--- src/rtl/funnel_gather.sv ---
// Width-expanding deserializer: packs RATIO consecutive IN_W-bit beats (LSB beat first)
// into one OUT_W-bit word held in a registered output stage.
module funnel_gather #(
    parameter int IN_W  = 4,
    parameter int OUT_W = 64
) (
    input  logic             clock,
    input  logic             reset,
    input  logic             io_enq_valid,
    output logic             io_enq_ready,
    input  logic [IN_W-1:0]  io_enq_bits,
    input  logic             io_deq_ready,
    output logic             io_deq_valid,
    output logic [OUT_W-1:0] io_deq_bits
);
    localparam int RATIO = OUT_W / IN_W;
    localparam int PTR_W = (RATIO > 2) ? $clog2(RATIO) : 1;
    localparam int ACC_W = (RATIO - 1) * IN_W;
    localparam logic [PTR_W-1:0] LAST = PTR_W'(RATIO - 1);

    logic [PTR_W-1:0] ptr_reg;
    logic [PTR_W-1:0] ptr_next;
    logic [ACC_W-1:0] acc_reg;
    logic [ACC_W-1:0] acc_next;
    logic             out_valid_reg;
    logic             out_valid_next;
    logic [OUT_W-1:0] out_data_reg;
    logic [OUT_W-1:0] out_data_next;

    logic is_last;
    logic enq_fire;
    logic deq_fire;
    logic complete;

    assign is_last      = (ptr_reg == LAST);
    // The final beat may still enter if the held word leaves in the same cycle.
    assign io_enq_ready = !(is_last && out_valid_reg && !io_deq_ready);
    assign enq_fire     = io_enq_valid && io_enq_ready;
    assign deq_fire     = io_deq_ready && out_valid_reg;
    assign complete     = enq_fire && is_last;

    assign io_deq_valid = out_valid_reg;
    assign io_deq_bits  = out_data_reg;

    genvar gi;
    generate
        for (gi = 0; gi < RATIO - 1; gi++) begin : g_slot
            assign acc_next[gi*IN_W +: IN_W] =
                (enq_fire && (ptr_reg == PTR_W'(gi))) ? io_enq_bits
                                                       : acc_reg[gi*IN_W +: IN_W];
        end
    endgenerate

    always_comb begin
        ptr_next       = ptr_reg;
        out_valid_next = out_valid_reg;
        out_data_next  = out_data_reg;
        if (enq_fire) begin
            // Explicit wrap keeps non-power-of-two ratios correct.
            ptr_next = is_last ? '0 : ptr_reg + PTR_W'(1);
        end
        if (complete) begin
            out_data_next  = {io_enq_bits, acc_reg};
            out_valid_next = 1'b1;
        end else if (deq_fire) begin
            out_valid_next = 1'b0;
        end
    end

    always_ff @(posedge clock or negedge reset) begin
        if (!reset) begin
            ptr_reg       <= '0;
            acc_reg       <= '0;
            out_valid_reg <= 1'b0;
            out_data_reg  <= '0;
        end else begin
            ptr_reg       <= ptr_next;
            acc_reg       <= acc_next;
            out_valid_reg <= out_valid_next;
            out_data_reg  <= out_data_next;
        end
    end
endmodule

--- config.mk ---
export PLATFORM = asap7
export DESIGN_NAME = funnel_gather
export DESIGN_NICKNAME = d
export VERILOG_FILES = /design/src/rtl/funnel_gather.sv
export SDC_FILE = /design/constraint.sdc
export NUM_CORES = 1
export LEC_CHECK = 0
export BUFFER_PORTS_ARGS = -buffer_cell BUFx2_ASAP7_75t_R
export CAP_MARGIN = 15
export CORE_MARGIN = 1.5
export CORE_UTILIZATION = 63
export CORNER = BC
export CTS_CLUSTER_SIZE = 14
export DETAILED_ROUTE_END_ITERATION = 8
export HOLD_SLACK_MARGIN = 12.0
export PLACE_DENSITY = 0.84
export SETUP_SLACK_MARGIN = 15.0
export SLEW_MARGIN = 20
export SYNTH_ARGS = -nofsm -noshare
export SYNTH_HDL_FRONTEND = slang
export SYNTH_SLANG_ARGS = --single-unit
--- constraint.sdc ---
# times in ps, capacitances in fF
create_clock -name clock -period 380 [get_ports clock]
set_input_delay 38 -clock clock [delete_from_list [all_inputs] [get_ports clock]]
set_output_delay 38 -clock clock [all_outputs]
set_load 1 [all_outputs]
---- After elaboration in Yosys (flattened, before gate mapping) ----
Cells that the tools add are included.
Widths: inputs -> output; s select.
cells by class
  add/sub/neg operators ................... 1
  multipliers ............................. 0
  div/mod/pow operators ................... 0
  magnitude comparators ................... 0
  equal/unequal tests ..................... 15
  shift-type cells ........................ 0
  muxes and demuxes ....................... 3
  bitwise logic cells ..................... 0
  reductions and logical operators ........ 24
operator list
  operator             number
  $eq 4x4->1 const B   8
  $logic_and 1x1->1    20
  $eq 4x3->1 const B   4
  $eq 4x2->1 const B   2
  $add 4x1->4 const B  1
  $eq 4x1->1 const B   1
  $logic_not 4->1      1
  $mux 4               1
  $logic_not 1->1      2
  $mux 1               2
  $reduce_bool 2->1    1
word-level totals
  register bits after elaboration ......... 129
  bits in latches ......................... 0
  memory bits (writable) .................. 0
  bits in read-only memories .............. 0
  bits of input ports ..................... 8
  output and inout port bits .............. 66
  logic and storage cells ................. 61
  memories kept ........................... 0

---- Logic depth before layout (Yosys ltp) ----
Gate-level depths: netlist of the first run.
  depth in word-level cells ............... 7
  gate-level depth with buffers ........... 7
  mapped depth without buffers ............ 4

---- Worst setup path before layout of the first run ----
OpenSTA, ideal clock, no wires.
  path type ............................... register -> register
  start point ............................. register ptr_reg[1]
  end point ............................... register out_data_reg[19] (netlist: io_deq_bits[19])
  library setup time ...................... 15.1 ps
  arrival time ............................ 158.8 ps
  required time ........................... 364.9 ps
  slack ................................... 206.1 ps
  stages on the path, launching flop included .. 7
  buffers on the path ..................... 2
  clock period less this slack ............ 173.9 ps
  cell sequence ........................... DFFASRHQNx1 > OR4x1 > OR3x1 > BUFx6f > BUFx12f > AND2x2 > AOI21x1
on the way
  word-level cells in the longest chain between the ends .. 6
RTL lines
  what                            line  source
  start: declaration              21    logic [PTR_W-1:0] ptr_reg;
  start signal: assignment        77    ptr_reg <= ptr_next;
  $eq 4x4->1 *                    35    assign is_last = (ptr_reg == LAST);
  $logic_and 1x1->1 (2 in a row)  37    assign io_enq_ready = !(is_last && out_valid_reg && !io_deq_ready);
  $logic_not 1->1                 37
  $logic_and 1x1->1               38    assign enq_fire = io_enq_valid && io_enq_ready;
  $logic_and 1x1->1 *             40    assign complete = enq_fire && is_last;
  end signal: assignment          80    out_data_reg <= out_data_next;
  end: declaration                27    logic [OUT_W-1:0] out_data_reg;
Every way passes the cells marked *; elsewhere a longest branch is shown, timed or not.
A chain may end at the register's enable or synchronous reset.

---- Worst setup path in the final report of the first run ----
  start point ............................. register ptr_reg[3]
  end point ............................... register out_data_reg[9] (netlist: io_deq_bits[9])
Same word-level chain as after synthesis.

==> results of run 1 <==
## per-stage QoR
stage / instance area (µm²) / hold WS [ps] / cells
4_1_cts: 101 / 12.7 / 811
3_5_place_dp: 94.2 / 40.2 / 773
2_1_floorplan: 89.5 / 21.1 / 649
3_3_place_gp: 94.2 / 40.2 / 773
5_1_grt: 101 / 12.8 / 812
6_report: 101 / 14.6 / 812
## worst reg2reg max path: cells and delay by family, from the launching register on
family	cells	stage delay (ps)
simple gates	3	126
flops	1	74
buf+inv	1	44
compound gates	1	9
## power by group through the flow
stage,clock network (mW),logic [mW],registers [mW]
final,0.620,0.801,1.11
after detailed placement,0,0.798,1.11
after floorplan,0,0.661,1.07
after CTS,0.623,0.807,1.10
after global routing,0.639,0.844,1.12
after global placement,0,0.785,1.11
## cells in the mapped netlist
| cell type | n | share of area (%) |
|---|---|---|
| NAND3x1 | 1 | 0.19 |
| OR4x1 | 3 | 0.36 |
| NAND2x1 | 30 | 3.1 |
| AND5x2 | 1 | 0.35 |
| BUFx2 | 13 | 1.1 |
| BUFx3 | 18 | 1.9 |
| OR2x2 | 5 | 0.52 |
| AND2x2 | 52 | 5.4 |
| BUFx6f | 6 | 1.0 |
| INVx2 | 1 | 0.069 |
| OR3x1 | 1 | 0.10 |
| OR5x1 | 6 | 0.83 |
| INVx3 | 1 | 0.087 |
| AO21x1 | 33 | 3.4 |
| OA21x2 | 34 | 4.1 |
| AOI21x1 | 62 | 8.6 |
| XNOR2x1 | 1 | 0.21 |
| DFFASRHQNx1 | 129 | 58 |
| NOR2x1 | 35 | 3.6 |
| AND3x1 | 7 | 0.73 |
| TIEHIx1 | 1 | 0.052 |
| BUFx12f | 1 | 0.31 |
| INVx1 | 68 | 3.5 |
| AND4x1 | 3 | 0.36 |
| AND2x4 | 9 | 1.6 |
## path summary, 6_finish.rpt
path | start | endpoint | cells past startpoint
setup / recovery | ptr_reg[3] | io_deq_bits[9] | 5
hold / removal | io_enq_bits[0] | acc_reg[8] | 2
setup reg to reg | ptr_reg[3] | io_deq_bits[9] | 5
hold reg to reg | acc_reg[19] | io_deq_bits[19] | 1
max in group asynchronous | reset | acc_reg[35] | 5
min in group asynchronous | reset | acc_reg[46] | 4
## logic make-up (layout without fill, tap and decap cells)
group / after synthesis / count (layout) / synth area share (%)
flip-flops: 129 / 129 / 58.3
buffers and inverters: 108 / 187 / 8.06
AO/OA/AOI/OAI: 129 / 129 / 16.2
XOR/XNOR: 1 / 1 / 0.208
other: 1 / 129 / 0.0521
AND/OR/NAND/NOR: 153 / 153 / 17.2
## layout make-up
class / instances / area [µm²] / share of cell area (%)
inverter: 70 / 3.11 / 3.08
timing repair buffer: 87 / 6.55 / 6.50
sequential: 129 / 48.9 / 48.5
clock buffer: 30 / 5.89 / 5.85
multi-input combinational: 283 / 28.2 / 28.0
tie: 129 / 5.64 / 5.60
tap: 84 / 2.45 / 2.43
## what timing repair did
item / 4_1_cts / 5_1_grt
endpoints found under the setup margin: 0 / 0
gates resized for setup: 0 / 0
hold buffers: 8 / 1
endpoints found under the hold margin: 56 / 1
## metal layers
| layer | GRT usage, % | vias to the layer above |
|---|---|---|
| M1 | - | 1895 |
| M2 | 20.8 | 2897 |
| M3 | 18.8 | 381 |
| M4 | 2.79 | 60 |
| M5 | 2.87 | 0 |
| M6 | 0 | 0 |
| M7 | 0 | - |
==> results.md, run 1 <==
* Run status: complete, no violations
* DIE AREA at 211 µm²
* Combinational group share of total power at 31.7%
* Final Hold Viols at 0
* Placed wire-length estimate at 1010 µm
* Placement Setup Slack at 117 ps
* Setup CP Type: register to register
* PortBufs at 73
* Cell count after synthesis at 521
* Gr ovfl total at 0
* PwrDens at 25100 nW/µm²
* Routed Antenna Nets at 0
* FF+latch count, synth at 129
* Maximum vdd drop at 8290 µV
* Tcrit/Tclk final at 70.6%
* Crit end category: register
* Tot GR Track Use at 9.21%
* P_int at 1.77 mW
* Largest net degree at the start of global routing at 78
* Syn Std Cell Area at 83.9 µm²
* Final setup fails at 0
* Max-Cap Viols at 0
* DR iter-0 viols at 154
* Clock root buffer: BUFx4
* Setup TNS at 0 ps
* Sequential area share after synthesis at 58.3%
* Skew final at 3.70 ps
* Synth cell types at 25
* Inserted Clock Buffers at 17
* Worst rel slew slack at 46.5%
* Via count at 5233
* Crit-path cells: OR4x1, OR3x1, BUFx3, AND2x2, AOI21x1
* Max frequency at 3.73 GHz
* Sw frac at 29.9%
* Max reg flops at 64
* Vias in the first global route at 4909
* Number of top-level pins at 74
* H-tree Lvls at 4
* Die height at 14.5 µm
* Area growth syn-to-layout at 20.1%
* Antenna diodes at 0
* Worst endpoint required time at 425 ps
* DRC viols at 0
* # Post-CTS Setup Buffers at 0
* Num rows at 42
* Starting Density at 64.3%
* Pleak at 50.1 nW
* Startpoint types: register
* Flop pwr share at 43.8%
* CP bufs+invs at 1
* CP Data Arrival Time at 314 ps
* Most frequent cells in the layout: DFFASRHQNx1, TIEHIx1, BUFx2, INVx1, AOI21x1
* CP max FO at 34
* Highest routed layer: M5
* Placer Congestion at 0.543
* Setup ws final at 112 ps
* Period minus WS final at 268 ps
* Vias per inst at 6.44
* WL M4 at 169 µm
* Switching power at 0.756 mW
* First-pass GRT wire length at 2520 µm
* CP max stage delay at 74 ps
* Routed wl M3 at 799 µm
* RSZ-0062 raised after global routing: false
* Max-slew violations at 0
* Fill cells at 617
* DRT M2 WL at 508 µm
* Yosys warns at 1
* Total Power at 2.53 mW
* CP top delay family: simple AND/OR/NAND/NOR gates
* Critical-path top delay cell: DFFASRHQNx1
* Nets at 725
* Core Region at 130 µm²
* Wire per inst at 1.88 µm
* Clock power share at 24.5%
* Clock-pin slew on the worst setup and hold paths at 10 ps
* Worst R2R Setup Slack at 112 ps
* Die width at 14.5 µm
* Max clock buf depth at 2
* Least-Margin Pin Slew at 171 ps
* Worst min-delay path category: input port to register
* WL final at 1530 µm
* Insertion delay to the later sink of the worst-skew pair at 61 ps
* DRT Pass-1 Iters at 2
* Share of layout cells above drive strength 1 at 30.4%
* TritonCTS clock tree: done
* Mean Syn Cell Area at 0.161 µm²
* Sink Count at 129
* Post-layout util at 77.3%
Note: power is estimated with default switching activity, not from simulation.
==> run 2: changes to the inputs <==
--- a/config.mk
+++ b/config.mk
@@ -5,15 +5,16 @@
 export SDC_FILE = /design/constraint.sdc
 export NUM_CORES = 1
 export LEC_CHECK = 0
+export ABC_AREA = 1
 export BUFFER_PORTS_ARGS = -buffer_cell BUFx2_ASAP7_75t_R
 export CAP_MARGIN = 15
 export CORE_MARGIN = 1.5
-export CORE_UTILIZATION = 63
+export CORE_UTILIZATION = 59
 export CORNER = BC
 export CTS_CLUSTER_SIZE = 14
 export DETAILED_ROUTE_END_ITERATION = 8
 export HOLD_SLACK_MARGIN = 12.0
-export PLACE_DENSITY = 0.84
+export PLACE_DENSITY = 0.8
 export SETUP_SLACK_MARGIN = 15.0
 export SLEW_MARGIN = 20
 export SYNTH_ARGS = -nofsm -noshare
==> constraint.sdc (replaced) <==
# times in ps, capacitances in fF
create_clock -name clock -period 260 [get_ports clock]
set_input_delay 26 -clock clock [delete_from_list [all_inputs] [get_ports clock]]
set_output_delay 26 -clock clock [all_outputs]
set_load 1 [all_outputs]
==> results.md, run 2 <==
* Worst min-delay path category: input port to async pin (was input port to register)
* First-pass GRT wire length at 2480 µm (was 2520 µm)
* Mean Syn Cell Area at 0.153 µm² (was 0.161 µm²)
* Switching power at 1.25 mW (was 0.756 mW)
* Core Region at 150 µm² (was 130 µm²)
* Most frequent cells in the layout: INVx1, DFFASRHQNx1, TIEHIx1, OAI21x1, NAND2x1 (was DFFASRHQNx1, TIEHIx1, BUFx2, INVx1, AOI21x1)
* Worst rel slew slack at 31.9% (was 46.5%)
* R2R cell count at 6 (was 5)
* Worst endpoint required time at 311 ps (was 425 ps)
* DIE AREA at 236 µm² (was 211 µm²)
* Setup TNS at 0 ps (unchanged)
* Wire per inst at 1.63 µm (was 1.88 µm)
* Syn Std Cell Area at 90.2 µm² (was 83.9 µm²)
* Async set-or-reset flop fraction in the synthesized netlist at 100% (unchanged)
* Number of top-level pins at 74 (unchanged)
* Total Power at 3.56 mW (was 2.53 mW)
* Worst R2R Setup Slack at 28 ps (was 112 ps)
* Die width at 15.4 µm (was 14.5 µm)
* Setup CP Type: register to register (unchanged)
* Top-count cell post-synth: INVx1 (was DFFASRHQNx1)
* Crit. path cell count at 6 (was 5)
* Routed wl M3 at 792 µm (was 799 µm)
* Placed cells at 866 (was 773)
* TritonCTS clock tree: done (unchanged)
* Period minus WS final at 232 ps (was 268 ps)
* Final Hold Viols at 0 (unchanged)
* WL final at 1500 µm (was 1530 µm)
* Run status: complete, no violations (unchanged)
* Sink Count at 129 (unchanged)
* Nets at 823 (was 725)
* Yosys warns at 1 (unchanged)
* Setup ws final at 27.8 ps (was 112 ps)
* PortBufs at 73 (unchanged)
* Insertion delay to the later sink of the worst-skew pair at 60 ps (was 61 ps)
* Final hold slack at 13.4 ps (was 14.6 ps)
* DR iter-0 viols at 127 (was 154)
* CP top delay family: simple AND/OR/NAND/NOR gates (unchanged)
* Primary FF master, synth: DFFASRHQNx1 (unchanged)
* Top post-synthesis cells by count: INVx1, DFFASRHQNx1, OAI21x1 (was DFFASRHQNx1, INVx1, AOI21x1)
* Pleak at 47.4 nW (was 50.1 nW)
* Sw frac at 35.1% (was 29.9%)
* H-tree Lvls at 4 (unchanged)
* Skew final at 2.91 ps (was 3.70 ps)
* Placer Congestion at 0.537 (was 0.543)
* Max reg flops at 64 (unchanged)
* Synth area leaders: DFFASRHQNx1, OAI21x1, NAND2x1 (was DFFASRHQNx1, AOI21x1, AND2x2)
* Crit end category: register (unchanged)
* Critical-path top delay cell: DFFASRHQNx1 (unchanged)
* Cell count after synthesis at 590 (was 521)
* Least-Margin Pin Slew at 218 ps (was 171 ps)
* Placed wire-length estimate at 1060 µm (was 1010 µm)
* Clock power share at 23.3% (was 24.5%)
* Max clock buf depth at 2 (unchanged)
* Largest net degree at the start of global routing at 55 (was 78)
* Clock root buffer: BUFx4 (unchanged)
* Critical R2R Launch: ptr_reg[1] (was ptr_reg[3])
* DRC viols at 0 (unchanged)
* Maximum vdd drop at 8080 µV (was 8290 µV)
* Highest routed layer: M5 (unchanged)
* Cell accounting for the most synthesized area: DFFASRHQNx1 (unchanged)
* Commonest non-fill, non-tap cell in the layout: INVx1
* Vias in the first global route at 5084 (was 4909)
* Max-slew violations at 0 (unchanged)
* Num rows at 45 (was 42)
* DRT M2 WL at 526 µm (was 508 µm)
* Routed Antenna Nets at 0 (unchanged)
* Gr ovfl total at 0 (unchanged)
* Tcrit/Tclk final at 89.3% (was 70.6%)
* CP max FO at 52 (was 34)
* Cell area after layout at 108 µm² (was 101 µm²)
* Starting Density at 60.3% (was 64.3%)
* Vias per inst at 5.95 (was 6.44)
* Antenna diodes at 0 (unchanged)
* WL M4 at 131 µm (was 169 µm)
* Share of the synthesized area in the top cell type at 54.2% (was 58.3%)
* Share of layout cells above drive strength 1 at 20.3% (was 30.4%)
* Max frequency at 4.31 GHz (was 3.73 GHz)
* Die height at 15.4 µm (was 14.5 µm)
* CP Data Arrival Time at 284 ps (was 314 ps)
* Max-Cap Viols at 0 (unchanged)
* Area growth syn-to-layout at 19.8% (was 20.1%)
* Tot GR Track Use at 8.27% (was 9.21%)
* Sequential area share after synthesis at 54.2% (was 58.3%)
* Post-layout util at 72.3% (was 77.3%)
* Clock-pin slew on the worst setup and hold paths at 10 ps (about the same)
* Via count at 5456 (was 5233)
* Combinational group share of total power at 34.9% (was 31.7%)
* Non-filler cells, final at 917 (was 812)
* PwrDens at 32900 nW/µm² (was 25100 nW/µm²)
* Crit-path cells: NOR2x2, NAND2x2, NOR3x2, BUFx6f, NAND2x1, OAI21x1 (was OR4x1, OR3x1, BUFx3, AND2x2, AOI21x1)
* Startpoint types: register (unchanged)
* PostCTS Resize Cnt at 0 (unchanged)
* Critical path launch point: ptr_reg[1] (was ptr_reg[3])
* FF+latch count, synth at 129 (unchanged)
* CP bufs+invs at 1 (unchanged)
* Placement Setup Slack at 33.8 ps (was 117 ps)
* Inserted Clock Buffers at 17 (unchanged)
* Flop pwr share at 41.7% (was 43.8%)
* Synth cell types at 21 (was 25)
* P_int at 2.31 mW (was 1.77 mW)
* DRT Pass-1 Iters at 2 (unchanged)
* Cell Area, Placed at 101 µm² (was 94.2 µm²)
* RSZ-0062 raised after global routing: false (unchanged)
* CP max stage delay at 59 ps (was 74 ps)
* Final setup fails at 0 (unchanged)
-- run 2: kinds of logic (layout without fill, tap and decap cells) --
family	count (synthesis)	count (layout)	synth area share (%)
flip-flops	129	129	54.2
AND/OR/NAND/NOR	166	166	18.5
AO/OA/AOI/OAI	131	131	16.5
XOR/XNOR	2	2	0.356
other	1	129	0.0485
buffers and inverters	161	270	10.4
-- run 2: final cells by class --
| class | count | area [µm²] |
|---|---|---|
| clock buffers | 29 | 5.19 |
| fillers | 760 | 41.5 |
| well taps | 90 | 2.62 |
| multi-input cells | 299 | 31.8 |
| repair buffers | 99 | 7.63 |
| tie cells | 129 | 5.64 |
| flip-flops and latches | 129 | 48.9 |
| clock inverters | 2 | 0.146 |
| inverters | 140 | 6.12 |
-- run 2: per-layer routing --
layer	track usage, %	vias up
M1	-	2081
M4	2.70	63
M7	0	-
M3	17.0	292
M6	0	0
M5	2.75	0
M2	18.0	3020
-- run 2: final timing paths --
check,endpoint
worst min register to register,io_deq_bits[47]
min in group clock,acc_reg[51]
worst max-delay path,io_deq_bits[27]
worst min-delay path,io_deq_bits[35]
worst max register to register,io_deq_bits[27]
max in group asynchronous,acc_reg[15]
-- run 2: power by group through the flow --
stage / sequential (mW) / clock [mW] / combinational (mW)
floorplan: 1.46 / 0 / 0.964
global placement: 1.49 / 0 / 1.21
detailed placement: 1.50 / 0 / 1.23
CTS: 1.49 / 0.834 / 1.25
global route: 1.50 / 0.861 / 1.32
finish: 1.48 / 0.829 / 1.24
-- run 2: timing repair --
| item | in CTS | in global routing |
|---|---|---|
| hold buffers | 18 | 1 |
| setup buffers | 0 | 1 |
| endpoints found under the setup margin | 0 | 1 |
| hold endpoints to repair | 75 | 1 |
-- run 2: tightest hold or removal path, cell delays in order --
cell and delay, ps:
BUFx2 10, BUFx2 12, BUFx2 12, BUFx3 15, BUFx6f 21
==> run 3: changes to the inputs <==
--- a/config.mk
+++ b/config.mk
@@ -5,7 +5,7 @@
 export SDC_FILE = /design/constraint.sdc
 export NUM_CORES = 1
 export LEC_CHECK = 0
-export ABC_AREA = 1
+export ABC_AREA = 0
 export BUFFER_PORTS_ARGS = -buffer_cell BUFx2_ASAP7_75t_R
 export CAP_MARGIN = 15
 export CORE_MARGIN = 1.5
==> results.md, run 3 (same netlist as run 1, synthesis figures left out) <==
* Run status: complete, no violations (unchanged)
* Setup ws final at 26.1 ps (was 27.8 ps)
* Routed Antenna Nets at 0 (unchanged)
* Sw frac at 30.2% (was 35.1%)
* Hold Path Cell Cnt at 3
* Starting Density at 60.8% (was 60.3%)
* Setup CP Type: register to primary output (was register to register)
* Placer Congestion at 0.561 (was 0.537)
* Max-Cap Viols at 0 (unchanged)
* DR iter-0 viols at 182 (was 127)
* Number of top-level pins at 74 (unchanged)
* Startpoint types: register (unchanged)
* Non-filler cells, final at 829 (was 917)
* Final setup fails at 0 (unchanged)
* Maximum vdd drop at 13400 µV (was 8080 µV)
* DRT Pass-1 Iters at 4 (was 2)
* Antenna diodes at 0 (unchanged)
* Period minus WS final at 234 ps (was 232 ps)
* Reg2reg end: io_deq_bits[36] (was io_deq_bits[27])
* Max frequency at 4.28 GHz (was 4.31 GHz)
* Tcrit/Tclk final at 90.0% (was 89.3%)
* Worst rel slew slack at 53.4% (was 31.9%)
* Nets at 738 (was 823)
* DRC viols at 0 (unchanged)
* Worst endpoint required time at 234 ps (was 311 ps)
* Wire per inst at 1.79 µm (was 1.63 µm)
* Placement Setup Slack at 43.2 ps (was 33.8 ps)
* P_int at 2.55 mW (was 2.31 mW)
* Max reg flops at 64 (unchanged)
* Skew final at 3.15 ps (was 2.91 ps)
* Insertion delay to the later sink of the worst-skew pair at 61 ps (was 60 ps)
* Clock root buffer: BUFx4 (unchanged)
* Vias per inst at 6.31 (was 5.95)
* Switching power at 1.10 mW (was 1.25 mW)
* H-tree Lvls at 4 (unchanged)
* Tot GR Track Use at 8.40% (was 8.27%)
* Worst R2R Setup Slack at 29 ps (was 28 ps)
* Clock power share at 23.5% (was 23.3%)
* RSZ-0062 raised after global routing: false (unchanged)
* HP Start: io_enq_bits[1]
* Area growth syn-to-layout at 21.0% (was 19.8%)
* Largest net degree at the start of global routing at 75 (was 55)
* Via count at 5235 (was 5456)
* First-pass GRT wire length at 2440 µm (was 2480 µm)
* Placed cells at 780 (was 866)
* WL final at 1480 µm (was 1500 µm)
* Final Hold Viols at 0 (unchanged)
* Least-Margin Pin Slew at 149 ps (was 218 ps)
* CP Data Arrival Time at 208 ps (was 284 ps)
* Core Region at 138 µm² (was 150 µm²)
* Pleak at 50.6 nW (was 47.4 nW)
* Share of layout cells above drive strength 1 at 31.8% (was 20.3%)
* R2R cell count at 5 (was 6)
* Inserted Clock Buffers at 17 (unchanged)
* WHS Endpoint: acc_reg[9]
* TritonCTS clock tree: done (unchanged)
* CP max FO at 8 (was 52)
* Gr ovfl total at 0 (unchanged)
* DIE AREA at 223 µm² (was 236 µm²)
* Crit end category: primary output (was register)
* Worst min-delay path category: input port to register (was input port to async pin)
* Final hold slack at 13.8 ps (was 13.4 ps)
* Most frequent cells in the layout: DFFASRHQNx1, TIEHIx1, BUFx2, INVx1, AOI21x1 (was INVx1, DFFASRHQNx1, TIEHIx1, OAI21x1, NAND2x1)
* Die height at 14.9 µm (was 15.4 µm)
* Placed wire-length estimate at 971 µm (was 1060 µm)
* Critical R2R Launch: ptr_reg[1] (unchanged)
* Combinational group share of total power at 32.8% (was 34.9%)
* PortBufs at 73 (unchanged)
* Num rows at 43 (was 45)
* Setup TNS at 0 ps (unchanged)
* PwrDens at 35900 nW/µm² (was 32900 nW/µm²)
* Vias in the first global route at 4809 (was 5084)
* Max-slew violations at 0 (unchanged)
* Clock-pin slew on the worst setup and hold paths at 11 ps (was 10 ps)
* Flop pwr share at 43.7% (was 41.7%)
* Sink Count at 129 (unchanged)
* Max clock buf depth at 2 (unchanged)
* Die width at 14.9 µm (was 15.4 µm)
[run 3: cell count changes in the layout (fill, tap and decap cells not counted), moves of 29 or more]
| cell | previous run | this run |
|---|---|---|
| NAND2x2 | 29 | 0 |
| OAI21x1 | 111 | 0 |
| AOI21x1 | 0 | 62 |
| INVx1 | 140 | 68 |
| OA21x2 | 2 | 34 |
| NAND2x1 | 107 | 30 |
| AND2x2 | 1 | 52 |
[run 3: worst max path at each step]
stage / from / slack, ps / cells past startpoint / end
2_1_floorplan: ptr_reg[1] / 86 / 6 / io_deq_bits[19]
3_3_place_gp: ptr_reg[1] / 47 / 5 / io_deq_bits[59]
3_5_place_dp: ptr_reg[1] / 43 / 5 / io_deq_bits[29]
4_1_cts: ptr_reg[0] / 26 / 3 / io_enq_ready
5_1_grt: ptr_reg[1] / 19 / 2 / io_enq_ready
6_report: ptr_reg[0] / 26 / 3 / io_enq_ready
[run 3: power by group through the flow]
stage,Sequential [mW],Combinational [mW],Clock (mW)
after CTS,1.60,1.21,0.862
after global placement,1.60,1.17,0
final,1.59,1.20,0.857
after detailed placement,1.61,1.19,0
after floorplan,1.56,0.966,0
after global routing,1.62,1.26,0.887
[run 3: final cells by class]
type	count	area [µm²]
Clock inverter	1	0.0729
Inverter	70	3.11
Tap cell	86	2.51
Timing Repair Buffer	100	7.63
Multi-Input combinational cell	283	28.2
Tie cell	129	5.64
Sequential cell	129	48.9
Clock buffer	31	5.50
Fill cell	667	36.3
[run 3: routing by layer]
metal / track usage, % / vias up / wire length (µm)
M6: 0 / 0 / 0
M3: 17.0 / 338 / 770
M4: 2.73 / 59 / 147
M5: 2.84 / 0 / 50
M1: - / 1923 / -
M2: 18.7 / 2915 / 512
M7: 0 / - / 0
[run 3: repair_timing]
item                                    in CTS  in global routing
setup buffers                                0                  0
hold buffers                                17                  0
gates resized for setup                      0                  0
endpoints found under the hold margin      112                  0
endpoints found under the setup margin       0                  0
[run 3: worst max-delay path: stages (launching register included)]
cell and delay (ps):
DFFASRHQNx1 56, BUFx3 27, OR5x1 42, BUFx2 21
[run 3: stage by stage]
step | util [%] | power (mW) | instance area (µm²)
after CTS | 73.6 | 3.66 | 102
after global routing | 73.6 | 3.76 | 102
after detailed placement | 68.7 | 2.80 | 94.8
after global placement | 68.7 | 2.78 | 94.8
after floorplan | - | 2.53 | 89.5
final | 73.6 | 3.65 | 102
